### src/rtl/tanh_pkg.sv
// Shared types and constants for the tanh input sequencer and its FIFO.
package tanh_pkg;

   localparam int DEPTH_DEFAULT   = 4;
   localparam int TIMEOUT_DEFAULT = 64;

   localparam logic [15:0] ONE_Q15  = 16'h7FFF;
   localparam logic [15:0] ZERO_Q15 = 16'h0000;

   typedef enum logic [1:0] {
      IDLE  = 2'd0,
      ISSUE = 2'd1,
      WAIT  = 2'd2,
      OUT   = 2'd3
   } seq_state_e;

   // |x| in Q1.15; -1.0 has no positive counterpart, so it clamps to just under 1.0.
   function automatic logic [15:0] satMagnitude(input logic [15:0] x);
      if (x == 16'h8000) begin
         return ONE_Q15;
      end else if (x[15]) begin
         return ~x + 16'd1;
      end else begin
         return x;
      end
   endfunction

endpackage

### src/rtl/tanh_fifo.sv
// Small synchronous FIFO buffering input samples; DEPTH must be a power of two (>= 2).
module tanh_fifo #(
   parameter int DEPTH = 4,
   parameter int WIDTH = 16
) (
   input  logic                         clk,
   input  logic                         rst_n,
   input  logic                         push_i,
   input  logic [WIDTH-1:0]             data_i,
   input  logic                         pop_i,
   output logic [WIDTH-1:0]             data_o,
   output logic                         full_o,
   output logic                         empty_o,
   output logic [$clog2(DEPTH+1)-1:0]   count_o
);
   localparam int PTR_W = $clog2(DEPTH);
   localparam int CNT_W = $clog2(DEPTH + 1);

   logic [WIDTH-1:0] mem_q [DEPTH];
   logic [PTR_W-1:0] wrPtr_q, wrPtr_d, rdPtr_q, rdPtr_d;
   logic [CNT_W-1:0] count_q, count_d;
   logic doPush, doPop;

   assign full_o  = (count_q == CNT_W'(DEPTH));
   assign empty_o = (count_q == '0);
   assign count_o = count_q;
   assign data_o  = mem_q[rdPtr_q];
   assign doPush  = push_i && !full_o;
   assign doPop   = pop_i && !empty_o;

   // Pointers wrap naturally because DEPTH is a power of two.
   always_comb begin
      wrPtr_d = wrPtr_q;
      rdPtr_d = rdPtr_q;
      count_d = count_q;
      if (doPush) wrPtr_d = wrPtr_q + PTR_W'(1);
      if (doPop)  rdPtr_d = rdPtr_q + PTR_W'(1);
      if (doPush && !doPop) count_d = count_q + CNT_W'(1);
      else if (doPop && !doPush) count_d = count_q - CNT_W'(1);
   end

   always_ff @(posedge clk or negedge rst_n) begin
      if (!rst_n) begin
         wrPtr_q <= '0;
         rdPtr_q <= '0;
         count_q <= '0;
      end else begin
         wrPtr_q <= wrPtr_d;
         rdPtr_q <= rdPtr_d;
         count_q <= count_d;
      end
   end

   always_ff @(posedge clk) begin
      if (doPush) mem_q[wrPtr_q] <= data_i;
   end

endmodule

### src/rtl/tanh_input_sequencer.sv
// Feeds signed Q1.15 samples through an unsigned tanh core: buffers input, issues |x|,
// restores the sign on the result, and reports an error if the core never answers.
module tanh_input_sequencer
   import tanh_pkg::*;
#(
   parameter int DEPTH   = DEPTH_DEFAULT,
   parameter int TIMEOUT = TIMEOUT_DEFAULT
) (
   input  logic        clk,
   input  logic        rst_n,
   input  logic        in_valid,
   input  logic [15:0] in_data,
   output logic        in_ready,
   output logic        core_start,
   output logic [15:0] core_x,
   input  logic        core_done,
   input  logic [15:0] core_y,
   output logic        out_valid,
   output logic [15:0] out_data,
   output logic        out_err,
   input  logic        out_ready
);
   localparam int CNT_W = $clog2(DEPTH + 1);
   localparam int TMR_W = (TIMEOUT > 1) ? $clog2(TIMEOUT) : 1;
   localparam logic [TMR_W-1:0] TMR_LAST = TMR_W'(TIMEOUT - 1);

   seq_state_e       state_q, state_d;
   logic             readyEn_q;
   logic             fifoPush, fifoPop, fifoFull, fifoEmpty;
   logic [15:0]      fifoHead;
   logic [CNT_W-1:0] unusedCount;
   logic             sign_q, sign_d;
   logic [15:0]      mag_q, mag_d;
   logic [15:0]      outData_q, outData_d;
   logic             outErr_q, outErr_d;
   logic [TMR_W-1:0] timer_q, timer_d;
   logic             timerExpired;

   // Holds in_ready low through reset and releases it on the first clock afterwards.
   always_ff @(posedge clk or negedge rst_n) begin
      if (!rst_n) readyEn_q <= 1'b0;
      else        readyEn_q <= 1'b1;
   end

   assign in_ready = readyEn_q && !fifoFull;
   assign fifoPush = in_valid && in_ready;

   tanh_fifo #(
      .DEPTH (DEPTH),
      .WIDTH (16)
   ) u_fifo (
      .clk     (clk),
      .rst_n   (rst_n),
      .push_i  (fifoPush),
      .data_i  (in_data),
      .pop_i   (fifoPop),
      .data_o  (fifoHead),
      .full_o  (fifoFull),
      .empty_o (fifoEmpty),
      .count_o (unusedCount)
   );

   assign timerExpired = (state_q == WAIT) && (timer_q == TMR_LAST);

   always_ff @(posedge clk or negedge rst_n) begin
      if (!rst_n) state_q <= IDLE;
      else        state_q <= state_d;
   end

   always_comb begin
      state_d = state_q;
      case (state_q)
         IDLE:    if (!fifoEmpty) state_d = (fifoHead == ZERO_Q15) ? OUT : ISSUE;
         ISSUE:   state_d = WAIT;
         WAIT:    if (core_done || timerExpired) state_d = OUT;
         OUT:     if (out_ready) state_d = IDLE;
         default: state_d = IDLE;
      endcase
   end

   always_comb begin
      fifoPop    = 1'b0;
      core_start = 1'b0;
      out_valid  = 1'b0;
      case (state_q)
         IDLE:    fifoPop = !fifoEmpty;
         ISSUE:   core_start = 1'b1;
         OUT:     out_valid = 1'b1;
         default: ;
      endcase
   end

   // A zero sample skips the core, so its (zero) result is staged at pop time.
   always_comb begin
      sign_d    = sign_q;
      mag_d     = mag_q;
      outData_d = outData_q;
      outErr_d  = outErr_q;
      timer_d   = '0;
      if (fifoPop) begin
         sign_d    = fifoHead[15];
         mag_d     = satMagnitude(fifoHead);
         outData_d = ZERO_Q15;
         outErr_d  = 1'b0;
      end
      if (state_q == WAIT) begin
         if (core_done) begin
            outData_d = sign_q ? (~core_y + 16'd1) : core_y;
            outErr_d  = 1'b0;
         end else if (timerExpired) begin
            outData_d = ZERO_Q15;
            outErr_d  = 1'b1;
         end else begin
            timer_d = timer_q + TMR_W'(1);
         end
      end
   end

   always_ff @(posedge clk or negedge rst_n) begin
      if (!rst_n) begin
         sign_q    <= 1'b0;
         mag_q     <= ZERO_Q15;
         outData_q <= ZERO_Q15;
         outErr_q  <= 1'b0;
         timer_q   <= '0;
      end else begin
         sign_q    <= sign_d;
         mag_q     <= mag_d;
         outData_q <= outData_d;
         outErr_q  <= outErr_d;
         timer_q   <= timer_d;
      end
   end

   assign core_x   = mag_q;
   assign out_data = outData_q;
   assign out_err  = outErr_q;

endmodule

### config.mk
export PLATFORM = ihp-sg13g2
export DESIGN_NAME = tanh_input_sequencer
export DESIGN_NICKNAME = d
export VERILOG_FILES = /design/src/rtl/tanh_pkg.sv /design/src/rtl/tanh_fifo.sv /design/src/rtl/tanh_input_sequencer.sv
export SDC_FILE = /design/constraint.sdc
export NUM_CORES = 1
export LEC_CHECK = 0
export BUFFER_PORTS_ARGS = -buffer_cell sg13g2_buf_2
export CAP_MARGIN = 10
export CORE_AREA = 25 25 162 165
export DETAILED_ROUTE_END_ITERATION = 10
export DIE_AREA = 0 0 187 190
export GPL_ROUTABILITY_DRIVEN = 0
export PLACE_DENSITY = 0.81
export SLEW_MARGIN = 20
export SYNTH_ARGS = -nofsm -noshare
export SYNTH_HDL_FRONTEND = slang
export SYNTH_HIERARCHICAL = 1
export SYNTH_SLANG_ARGS = --single-unit
### constraint.sdc
create_clock -name clk -period 2.01 [get_ports clk]
set_input_delay 0.201 -clock clk [delete_from_list [all_inputs] [get_ports clk]]
set_output_delay 0.201 -clock clk [all_outputs]
set_load 0.02 [all_outputs]
==> results of run 1 <==
## registers in the layout, indices dropped and copies added (netlist names)
signal	count
out_err	1
core_x	15
u_fifo/count_o	3
state_q	2
u_fifo/rdPtr_q	2
readyEn_q	1
out_data	16
u_fifo/wrPtr_q	2
timer_q	6
sign_q	1
u_fifo/mem_q	64
## worst max-delay path, stage by stage, from the launching register on
cell,delay [ns]
dfrbpq_1,0.20
buf_2,0.22
mux4_1,0.36
nor3_2,0.23
nand4_1,0.27
or4_1,0.24
a22oi_1,0.09
## report_power, final
part | switching [mW] | internal (mW)
Clock | 0.727 | 1.20
Sequential | 0.415 | 4.43
Combinational | 1.66 | 1.47
## final timing paths
check / start / endpoint / slack (ns) / cells past startpoint
worst min register to register: core_x[12] / core_x[12] / 0.28 / 2
worst max-delay path: u_fifo/rdPtr_q[0] / state_q[1] / 0.27 / 6
worst min-delay path: core_y[10] / out_data[10] / 0.03 / 3
min in group asynchronous: rst_n / out_data[8] / 0.33 / 2
worst max register to register: u_fifo/rdPtr_q[0] / state_q[1] / 0.27 / 6
max in group asynchronous: rst_n / u_fifo/wrPtr_q[0] / 1.09 / 4
## stage by stage
| stage | util (%) | hold WS, ns |
|---|---|---|
| 3_5_place_dp | 63.2 | 0.277 |
| 5_1_grt | 70.4 | 0.000626 |
| 6_report | 70.4 | 0.0318 |
| 4_1_cts | 69.8 | 0.00402 |
| 3_3_place_gp | 63.2 | 0.276 |
| 2_1_floorplan | - | 0.281 |
## Yosys cell counts, types with 10 or more instances
cell type / instances / share of area [%]
nand3_1: 37 / 3.1
a21oi_1: 18 / 1.5
nor2_1: 25 / 1.7
dfrbpq_1: 113 / 52
inv_1: 10 / 0.51
and2_1: 10 / 0.85
buf_1: 12 / 0.82
nand4_1: 16 / 1.6
nor3_1: 20 / 1.7
buf_2: 13 / 1.1
mux2_1: 61 / 10
mux4_1: 16 / 5.7
o21ai_1: 37 / 3.1
nand2_1: 25 / 1.7
## cells by family (layout without fill, tap and decap cells)
| group | count (synthesis) | in the layout |
|---|---|---|
| other cells | 3 | 66 |
| compound gates | 65 | 65 |
| simple gates | 195 | 195 |
| buf+inv | 47 | 219 |
| flops | 113 | 113 |
| xor+xnor | 17 | 17 |
| mux | 83 | 83 |
## final cells by class
class	count	area, um^2	area share, %
inverter	13	79.8	0.612
sequential	113	5540	42.4
multi-input combinational	360	4630	35.5
timing repair buffer	142	1380	10.6
clock inverter	15	81.6	0.626
clock buffer	49	856	6.56
tie	66	479	3.67
## layer usage
| layer | share of wire (%) | track usage [%] | vias to the layer above |
|---|---|---|---|
| Metal1 | - | - | 2403 |
| Metal2 | 55 | 21.3 | 2192 |
| Metal3 | 41 | 11.8 | 114 |
| Metal4 | 3.3 | 0.236 | 0 |
| Metal5 | 0 | 0 | - |
==> run summary, run 1 <==
status - finished, violations left
failing checks - max-fanout violations
Total GRT Usage - 8.08%
max-cap violation count - 0
mux cell area share after synthesis - 17.2%
Initial Utilization - 57.6%
area grow syn2layout - 22.2%
Ports - 73
most common cell after layout, fill and taps aside - dfrbpq_1
hpwl dp - 15.6 mm
static leakage - 437 nW
Pwr Density - 759 nW/um^2
tap cells - 0
initial antenna violation count - 0
Tmin final - 1.74 ns
Metal2 WL - 11.6 mm
Metal4 wire len - 684 um
Post-DP Area - 11700 um^2
clk sinks - 113
fill count - 807
Hold Path Class - input port to flip-flop
total design power - 9.90 mW
dpl ws - 0.281 ns
final instance area - 13100 um^2
largest family of logic cells by synthesized area - simple AND/OR/NAND/NOR gates
largest net degree at the start of global routing - 17
slew margin rel. - 83.2%
Post-CTS Resized - 0
Routed Antenna Nets - 0
Die H - 190 um
Core Rows - 36
Die X - 187 um
Avg Vias per Cell - 6.21
synth warn - 4
fin. max-slew vios - 0
final worst setup slack - 0.271 ns
Setup-failing EPs final - 0
first-pass GRT wire length - 32.9 mm
kind of critical path - flip-flop to flip-flop
Synth Cell Area - 10700 um^2
most frequent cells in the layout - dfrbpq_1 (113), buf_2 (75), tiehi (65), mux2_1 (61), buf_1 (43)
slew of the pin with the lowest slew margin - 0.422 ns
Iteration-0 DRC Markers - 215
core area - 18600 um^2
dpl cells - 670
Pre-Repair DR Iteration Count - 4
XOR/XNOR Fraction of Synth Area - 2.31%
syn avg cell area - 20.4 um^2
Net count, final - 782
sequential area share after synthesis - 51.8%
simple-gate share of the synthesized area - 18.0%
routed length on Metal3 - 8.68 mm
wire length per cell - 27.6 um
CTS Buffer Depth - 3
RSZ-0062 raised after global routing - false
Synth Instances - 523
setup bufs post-CTS - 0
CTS Buf Count - 49
total negative slack - 0 ns
Unique masters post-synth - 41
vias in the first global route - 4811
Antenna Cells - 0
drt drc - 0
pins over their fanout limit - 1
hold buffers post-CTS - 18
FMAX - 0.575 GHz
die area - 35500 um^2
Synth Register Bits - 113
DRT Wirelength - 21.0 mm
commonest register cell after synthesis - dfrbpq_1
H-tree lvl count - 5
layout cell share with drive strength beyond 1 - 19.0%
via count - 4709
Peak VDD IR - 9.97 mV
CP max FO - 8
Setup crit end kind - flip-flop
Skew-Pair Late Insertion Delay - 0.44 ns
number of input and output port buffers inserted - 71
Congestion Overflow GR - 0
Hold Vio Cnt, Final - 0
Non-Filler Instances - 758
Worst Skew - 0.0128 ns
clock transition at the registers of the reported paths - 0.04 ns
WP data arrival - 2.04 ns
clock tree from TritonCTS - done
Compound-Gate Fraction of Synth Area - 5.89%
Root Buffer - buf_4
CP Launch Type - flip-flop
fin crit share - 86.5%
worst path required time - 2.31 ns
(Power assumes the default switching activity.)
==> run 2: changes to the inputs <==
clock period = 1.9 ns   (was 2.01 ns; I/O delays follow)
==> run summary, run 2 (same netlist as run 1, synthesis figures left out) <==
status - finished, violations left
failing checks - max-fanout violations
internal power - 7.55 mW (+6.3%)
layout cell share with drive strength beyond 1 - 18.8% (-0.17 points)
Net count, final - 794 (+1.5%)
Die H - 190 um (unchanged)
via count - 4831 (+2.6%)
tap cells - 0 (unchanged)
Multi-input gate area - 4630 um^2 (unchanged)
vias in the first global route - 4865 (+1.1%)
WP data arrival - 2.07 ns (+0.03 ns)
slew of the pin with the lowest slew margin - 0.459 ns (+0.0366 ns)
combinational fraction of design power - 31.8% (+0.2 points)
area grow syn2layout - 23.8%
total design power - 10.5 mW (+6.1%)
most frequent cells in the layout - dfrbpq_1 (113), buf_2 (73), tiehi (65), mux2_1 (61), buf_1 (48)
Critical Path, Cell by Cell - buf_1 > mux4_1 > or3_1 > nor4_2 > mux2_1 > o21ai_1
CTS Buf Count - 49 (unchanged)
fin crit share - 93.2% (+6.7 points)
hpwl dp - 15.5 mm (-0.21%)
Congestion Overflow GR - 0 (unchanged)
Ports - 73 (unchanged)
kind of critical path - flip-flop to flip-flop
Pwr Density - 794 nW/um^2 (+4.6%)
fill count - 799 (-0.99%)
Critical-path top delay cell - mux4_1
worst path required time - 2.20 ns (-0.11 ns)
largest net degree at the start of global routing - 17 (unchanged)
Peak VDD IR - 9.55 mV (-4.3%)
H-tree lvl count - 5 (unchanged)
clock transition at the registers of the reported paths - 0.04 ns (about the same)
core area - 18600 um^2 (unchanged)
Skew-Pair Late Insertion Delay - 0.43 ns (about the same)
Total GRT Usage - 8.03% (-0.050 points)
max reg flops - 64 (unchanged)
Worst Skew - 0.00882 ns (-0.00401 ns)
hold buffers post-CTS - 23 (+5)
initial antenna violation count - 0 (unchanged)
CTS Buffer Depth - 3 (unchanged)
pins over their fanout limit - 1 (unchanged)
Avg Vias per Cell - 6.27 (+0.99%)
dpl cells - 676 (+0.90%)
Post-CTS Resized - 0 (unchanged)
RSZ-0062 raised after global routing - false
Die X - 187 um (unchanged)
static leakage - 431 nW (-1.5%)
slowest stage delay, CP - 0.36 ns (about the same)
CP Launch Type - flip-flop
P_sw - 2.95 mW (+5.5%)
Setup-failing EPs final - 0 (unchanged)
Routed Antenna Nets - 0 (unchanged)
Initial Utilization - 57.6% (unchanged)
first-pass GRT wire length - 32.7 mm (-0.48%)
Setup crit end kind - flip-flop
die area - 35500 um^2 (unchanged)
clk sinks - 113 (unchanged)
DRT Wirelength - 21.3 mm (+1.5%)
total negative slack - 0 ns (unchanged)
sequential share of power - 49.1% (+0.2 points)
setup bufs post-CTS - 0 (unchanged)
Pre-Repair DR Iteration Count - 6 (+2)
clock share of power - 19.1% (-0.4 points)
Iteration-0 DRC Markers - 258 (+20%)
Non-Filler Instances - 770 (+1.6%)
Reg with most FFs - u_fifo/mem_q
most common cell after layout, fill and taps aside - dfrbpq_1
clock tree from TritonCTS - done
slew margin rel. - 81.7% (-1.5 points)
CP max FO - 7 (-1)
FMAX - 0.565 GHz (-1.8%)
Core Rows - 36 (unchanged)
sequential cell area - 5540 um^2 (unchanged)
Hold Path Class - input port to flip-flop
Antenna Cells - 0 (unchanged)
wire length per cell - 27.6 um (about the same)
max-cap violation count - 0 (unchanged)
number of input and output port buffers inserted - 71 (unchanged)
Root Buffer - buf_4
Hold Vio Cnt, Final - 0 (unchanged)
Tmin final - 1.77 ns (+0.0315 ns)
Sw Ratio - 28.1% (-0.15 points)
fin. max-slew vios - 0 (unchanged)
drt drc - 0 (unchanged)
run 2: cell types whose count changed in the layout (fill, tap and decap cells not counted), sizes merged:
cell	previous run	this run
buf	167	173
dlygate4sd3	24	30
run 2: stage by stage:
| stage | util (%) | instance area [um^2] | worst slack (ns) | hold slack, ns |
|---|---|---|---|---|
| after floorplan | - | 11100 | 0.168 | 0.281 |
| after global placement | 63.6 | 11800 | 0.252 | 0.275 |
| after detailed placement | 63.6 | 11800 | 0.148 | 0.278 |
| after CTS | 70.7 | 13100 | 0.128 | 0.00101 |
| after global routing | 71.3 | 13200 | 0.00823 | 0.00634 |
| final | 71.3 | 13200 | 0.130 | 0.0331 |
run 2: final timing paths:
path,end,depth (start not counted),slack (ns),from
worst max register to register,core_x[12],6,0.13,u_fifo/rdPtr_q[0]
worst min-delay path,out_data[4],3,0.03,core_y[4]
worst min register to register,core_x[12],2,0.29,core_x[12]
max in group asynchronous,timer_q[3],4,1.05,rst_n
worst max-delay path,core_x[12],6,0.13,u_fifo/rdPtr_q[0]
min in group asynchronous,out_data[11],2,0.33,rst_n
run 2: area by class of cell:
| type | instances | share of cell area (%) |
|---|---|---|
| Timing Repair Buffer | 154 | 11.8 |
| Sequential cell | 113 | 41.8 |
| Tie cell | 66 | 3.62 |
| Multi-Input combinational cell | 360 | 35.0 |
| Inverter | 13 | 0.603 |
| Clock buffer | 49 | 6.47 |
| Clock inverter | 15 | 0.617 |
run 2: power by group through the flow:
stage / clock network (mW) / logic [mW] / registers, mW
floorplan: 0 / 2.34 / 5.14
global placement: 0 / 3.15 / 5.13
detailed placement: 0 / 3.26 / 5.17
CTS: 2.02 / 3.32 / 5.16
global route: 2.17 / 3.66 / 5.24
finish: 2.01 / 3.34 / 5.15
run 2: worst max-delay path, delay by kind of cell (launching register included):
family / cells / cell delay, ns
mux: 2 / 0.59
simple gates: 2 / 0.49
flops: 1 / 0.24
buf+inv: 1 / 0.23
compound gates: 1 / 0.09
run 2: routing by layer:
metal   track usage (%)  vias to the layer above  wire length (um)
Metal1                -                     2427                 -
Metal2             20.6                     2275             11700
Metal3             12.0                      129              8870
Metal4            0.398                        0               654
Metal5                0                        -                 0
